## src/rtl/bit_serializer.sv

```systemverilog
// Parallel-to-serial shifter with a configurable idle gap after each word.
// A word is loaded on accept and shifted out one bit per cycle, starting the cycle after the accept.
//
// state    | meaning
// ST_IDLE  | waiting for a word, in_ready high
// ST_SHIFT | presenting WIDTH bits on dout, one per cycle
// ST_GAP   | GAP idle cycles after the last bit, no data out
module bit_serializer #(
    parameter int WIDTH     = 8,
    parameter bit MSB_FIRST = 1'b1,
    parameter int GAP       = 0
) (
    input  logic             clk,
    input  logic             reset,
    input  logic [WIDTH-1:0] in_data,
    input  logic             in_valid,
    output logic             in_ready,
    output logic             dout,
    output logic             dout_valid,
    output logic             busy,
    output logic             word_done
);

    localparam int CW = $clog2(WIDTH);
    localparam logic [CW-1:0] LAST = CW'(WIDTH - 1);
    localparam logic [3:0] GAP_LAST = (GAP > 0) ? 4'(GAP - 1) : 4'd0;

    typedef enum logic [1:0] {
        ST_IDLE,
        ST_SHIFT,
        ST_GAP
    } state_t;

    state_t           state_q, state_d;
    logic [CW-1:0]    cnt_q, cnt_d;
    logic [3:0]       gap_q, gap_d;
    logic [WIDTH-1:0] shreg_q, shreg_d;
    logic             last_bit;
    logic             accept;

    assign last_bit = (state_q == ST_SHIFT) && (cnt_q == LAST);
    // in_ready is held low during reset so nothing can be accepted while the block is cleared.
    assign in_ready = !reset && ((state_q == ST_IDLE) || ((GAP == 0) && last_bit));
    assign accept   = in_valid && in_ready;

    always_comb begin
        state_d = state_q;
        cnt_d   = cnt_q;
        gap_d   = gap_q;
        shreg_d = shreg_q;
        case (state_q)
            ST_IDLE: begin
                if (accept) begin
                    state_d = ST_SHIFT;
                    cnt_d   = '0;
                    shreg_d = in_data;
                end
            end
            ST_SHIFT: begin
                if (last_bit) begin
                    if (accept) begin
                        cnt_d   = '0;
                        shreg_d = in_data;
                    end else if (GAP == 0) begin
                        state_d = ST_IDLE;
                    end else begin
                        state_d = ST_GAP;
                        gap_d   = GAP_LAST;
                    end
                end else begin
                    cnt_d   = cnt_q + CW'(1);
                    shreg_d = MSB_FIRST ? {shreg_q[WIDTH-2:0], 1'b0}
                                        : {1'b0, shreg_q[WIDTH-1:1]};
                end
            end
            ST_GAP: begin
                if (gap_q == 4'd0) begin
                    state_d = ST_IDLE;
                end else begin
                    gap_d = gap_q - 4'd1;
                end
            end
            default: state_d = ST_IDLE;
        endcase
    end

    always_ff @(posedge clk or posedge reset) begin
        if (reset) begin
            state_q <= ST_IDLE;
            cnt_q   <= '0;
            gap_q   <= '0;
            shreg_q <= '0;
        end else begin
            state_q <= state_d;
            cnt_q   <= cnt_d;
            gap_q   <= gap_d;
            shreg_q <= shreg_d;
        end
    end

    // Outputs come only from flops and state decode; in_data never reaches them combinationally.
    assign dout       = (state_q == ST_SHIFT) && (MSB_FIRST ? shreg_q[WIDTH-1] : shreg_q[0]);
    assign dout_valid = (state_q == ST_SHIFT);
    assign busy       = (state_q != ST_IDLE);
    assign word_done  = last_bit;

endmodule
```

## config.mk

```make
export PLATFORM = asap7
export DESIGN_NAME = bit_serializer
export DESIGN_NICKNAME = d
export VERILOG_FILES = /design/src/rtl/bit_serializer.sv
export SDC_FILE = /design/constraint.sdc
export NUM_CORES = 1
export LEC_CHECK = 0
export ABC_AREA = 0
export BUFFER_PORTS_ARGS = -buffer_cell BUFx2_ASAP7_75t_R
export CAP_MARGIN = 20
export CORE_MARGIN = 2
export CORE_UTILIZATION = 48
export CORNER = TC
export DETAILED_ROUTE_END_ITERATION = 6
export HOLD_SLACK_MARGIN = 12.0
export MAX_ROUTING_LAYER = M5
export PLACE_DENSITY = 0.83
export SYNTH_ARGS = -nofsm -noshare
export SYNTH_HDL_FRONTEND = slang
export SYNTH_SLANG_ARGS = --single-unit
```

## constraint.sdc

```tcl
# times in ps, capacitances in fF
create_clock -name clk -period 210 [get_ports clk]
set_input_delay 21 -clock clk [delete_from_list [all_inputs] [get_ports clk]]
set_output_delay 21 -clock clk [all_outputs]
set_load 0.5 [all_outputs]
```

==> impl_metrics.json <==
{
  "wl_per_cell_um": 1.442,
  "cts_max_path_buffers": 2,
  "die-area_um2": 73.91,
  "grt.overflow.total": 0,
  "vias": 856,
  "status": "finished, violations left",
  "worstPathRequired_ps": 189,
  "path_max_fanout": 3,
  "numPortBuffers": 15,
  "p_total_uw": 472.2,
  "area_growth_pct": 47.41,
  "core_um2": 19.60,
  "io_pins": 16,
  "finalClockSkew_ps": 2.515,
  "final_util_pct": 76.34,
  "startpoint_type": "flop",
  "htree_levels": 1,
  "violations": "negative setup slack",
  "gp_congestion": 0.5272,
  "fin_crit_ps": 223.4,
  "placementRows": 16,
  "relSlewSlack_pct": 82.29,
  "cts_tree": "done",
  "start_util_pct": 51.79,
  "place_area_um2": 13.05,
  "worst-setup-path-type": "reg2out",
  "root_buffer": "BUFx2",
  "post-place-ws_ps": -6.009,
  "first_global_vias": 771,
  "finalCritPeriodShare_pct": 106.4,
  "routed_wl_um": 222,
  "max_freq_ghz": 4.476,
  "setup-violations-final": 11,
  "numCtsBuffers": 3,
  "dr.pass1.iters": 3,
  "nets": 134,
  "arrival_ps": 202,
  "antenna_cells": 0,
  "cts_num_sinks": 12,
  "dp_hpwl_um": 150.5,
  "rsz0062_at_grt": "yes",
  "final_area_um2": 14.96,
  "grt_first_pass_wirelength_um": 350,
  "maxCapViolations": 0,
  "fin_cells": 154,
  "p_per_area_nw_per_um2": 31560,
  "avgSynthCellArea_um2": 0.1409,
  "clk_pin_slew_worst_paths_ps": 23,
  "slew_violations": 0,
  "ys_seq_area_share_pct": 44.83,
  "place_inst": 135,
  "hold_viol": 0,
  "crit_path_end_kind": "output port",
  "clock_latency_ps": 41,
  "ant_nets": 0,
  "dieHeight_um": 8.597,
  "netlist_area_um2": 10.15,
  "layout_setup_ws_ps": -13.41,
  "tightestPinTransition_ps": 56.68,
  "synthCells": 72,
  "irDropWorstVdd_uv": 10140,
  "drive_above_1_share_pct": 48.36,
  "via_per_inst": 5.558,
  "yosysUniqueCellTypes": 19,
  "p_leak_uw": 0.01069,
  "die_x_um": 8.597,
  "hold_class": "in2reg",
  "fillers": 91,
  "drc": 0,
  "yosysWarnings": 1,
  "grt_max_degree": 22,
  "groute.usage.overall_pct": 4.658,
  "dr.first_iter.drc_count": 19,
  "ys_ff_latch": 12
}
## synthesized netlist by cell type
| cell type | n | area [um^2] |
|---|---|---|
| AND3x1 | 15 | 1.312 |
| INVx1 | 14 | 0.6124 |
| DFFASRHQNx1 | 12 | 4.549 |
| AO221x2 | 5 | 0.8019 |
| AND2x2 | 4 | 0.3499 |
| BUFx2 | 3 | 0.2187 |
| AO21x1 | 2 | 0.1750 |
| AOI221x1 | 2 | 0.4082 |
| NAND2x1 | 2 | 0.1750 |
| NOR2x1 | 2 | 0.1750 |
| OA21x2 | 2 | 0.2041 |
| OR3x1 | 2 | 0.1750 |
| AO211x2 | 1 | 0.2333 |
| AOI22x1 | 1 | 0.1458 |
| BUFx5 | 1 | 0.1166 |
| BUFx6f | 1 | 0.1458 |
| OAI22x1 | 1 | 0.1458 |
| TIEHIx1 | 1 | 0.04374 |
| XOR2x2 | 1 | 0.1604 |
## worst max-delay path, cell delays in order (launching register included)
cell and delay (ps):
DFFASRHQNx1 65, OR3x2 45, NAND2x2 14, AND2x2 21, BUFx3 16
## per-stage QoR
| step | hold slack (ps) | setup TNS (ps) |
|---|---|---|
| final | 14.44 | -50.80 |
| after global routing | 12.42 | -118.1 |
| after CTS | 13.84 | -96.68 |
| after detailed placement | 59.33 | -9.229 |
| after global placement | 59.37 | -0.8581 |
| after floorplan | 40.29 | -58.52 |
## state kept, by name, indices dropped and copies added (netlist names)
name,count
state_q,1
shreg_q,8
cnt_q,3
## layout make-up
class / count / area (um^2) / area share, %
clock buffers: 4 / 0.3937 / 2.632
inverters: 14 / 0.6269 / 4.191
multi-input cells: 41 / 4.680 / 31.29
flip-flops and latches: 12 / 4.549 / 30.41
well taps: 32 / 0.9331 / 6.238
tie cells: 12 / 0.5249 / 3.509
repair buffers: 39 / 3.251 / 21.73
## routing by layer
| layer | track usage [%] | vias to the layer above | routed length [um] |
|---|---|---|---|
| M1 | - | 334 | - |
| M2 | 7.667 | 454 | 79 |
| M3 | 6.504 | 58 | 104 |
| M4 | 1.999 | 10 | 30 |
| M5 | 1.368 | 0 | 8 |
| M6 | - | 0 | 0 |
| M7 | - | - | 0 |
## where the power goes
group	internal [uW]	switching, uW	leakage (uW)
combinational	172	119	0.00821
sequential	111	17.3	0.00204
clock	30.5	22.9	0.000443
## path summary, 6_finish.rpt
kind	end	depth (start not counted)	slack [ps]	start
setup / recovery	in_ready	4	-13	cnt_q[0]
hold / removal	shreg_q[0]	3	14	in_data[0]
setup reg to reg	cnt_q[1]	6	-6	state_q[0]
hold reg to reg	shreg_q[3]	1	66	shreg_q[3]
max in group asynchronous	shreg_q[3]	4	146	reset
min in group asynchronous	shreg_q[6]	4	35	reset
## placed cells by master (no fill, tap or decap), types with 4 or more instances in the layout
cell,n
AO221x2,5
BUFx2,16
INVx1,13
TIEHIx1,12
AND3x1,15
BUFx3,25
AND2x2,4
DFFASRHQNx1,12
## logic make-up (layout without fill, tap and decap cells)
kind of cell	after synthesis	count (layout)	synth area share, %
simple gates	25	25	21.55
buf+inv	19	57	10.78
compound gates	14	15	20.83
flops	12	12	44.83
other cells	1	12	0.4310
xor+xnor	1	1	1.580
## what timing repair did
item / 4_1_cts / 5_1_grt
setup buffers: 8 / 5
gates cloned: 0 / 1
hold endpoints to repair: 12 / 0
pin swaps: 5 / 6
endpoints found under the setup margin: 9 / 13
hold buffers: 1 / 0
resized for setup: 6 / 1
Power figures use the tool's default switching activity.
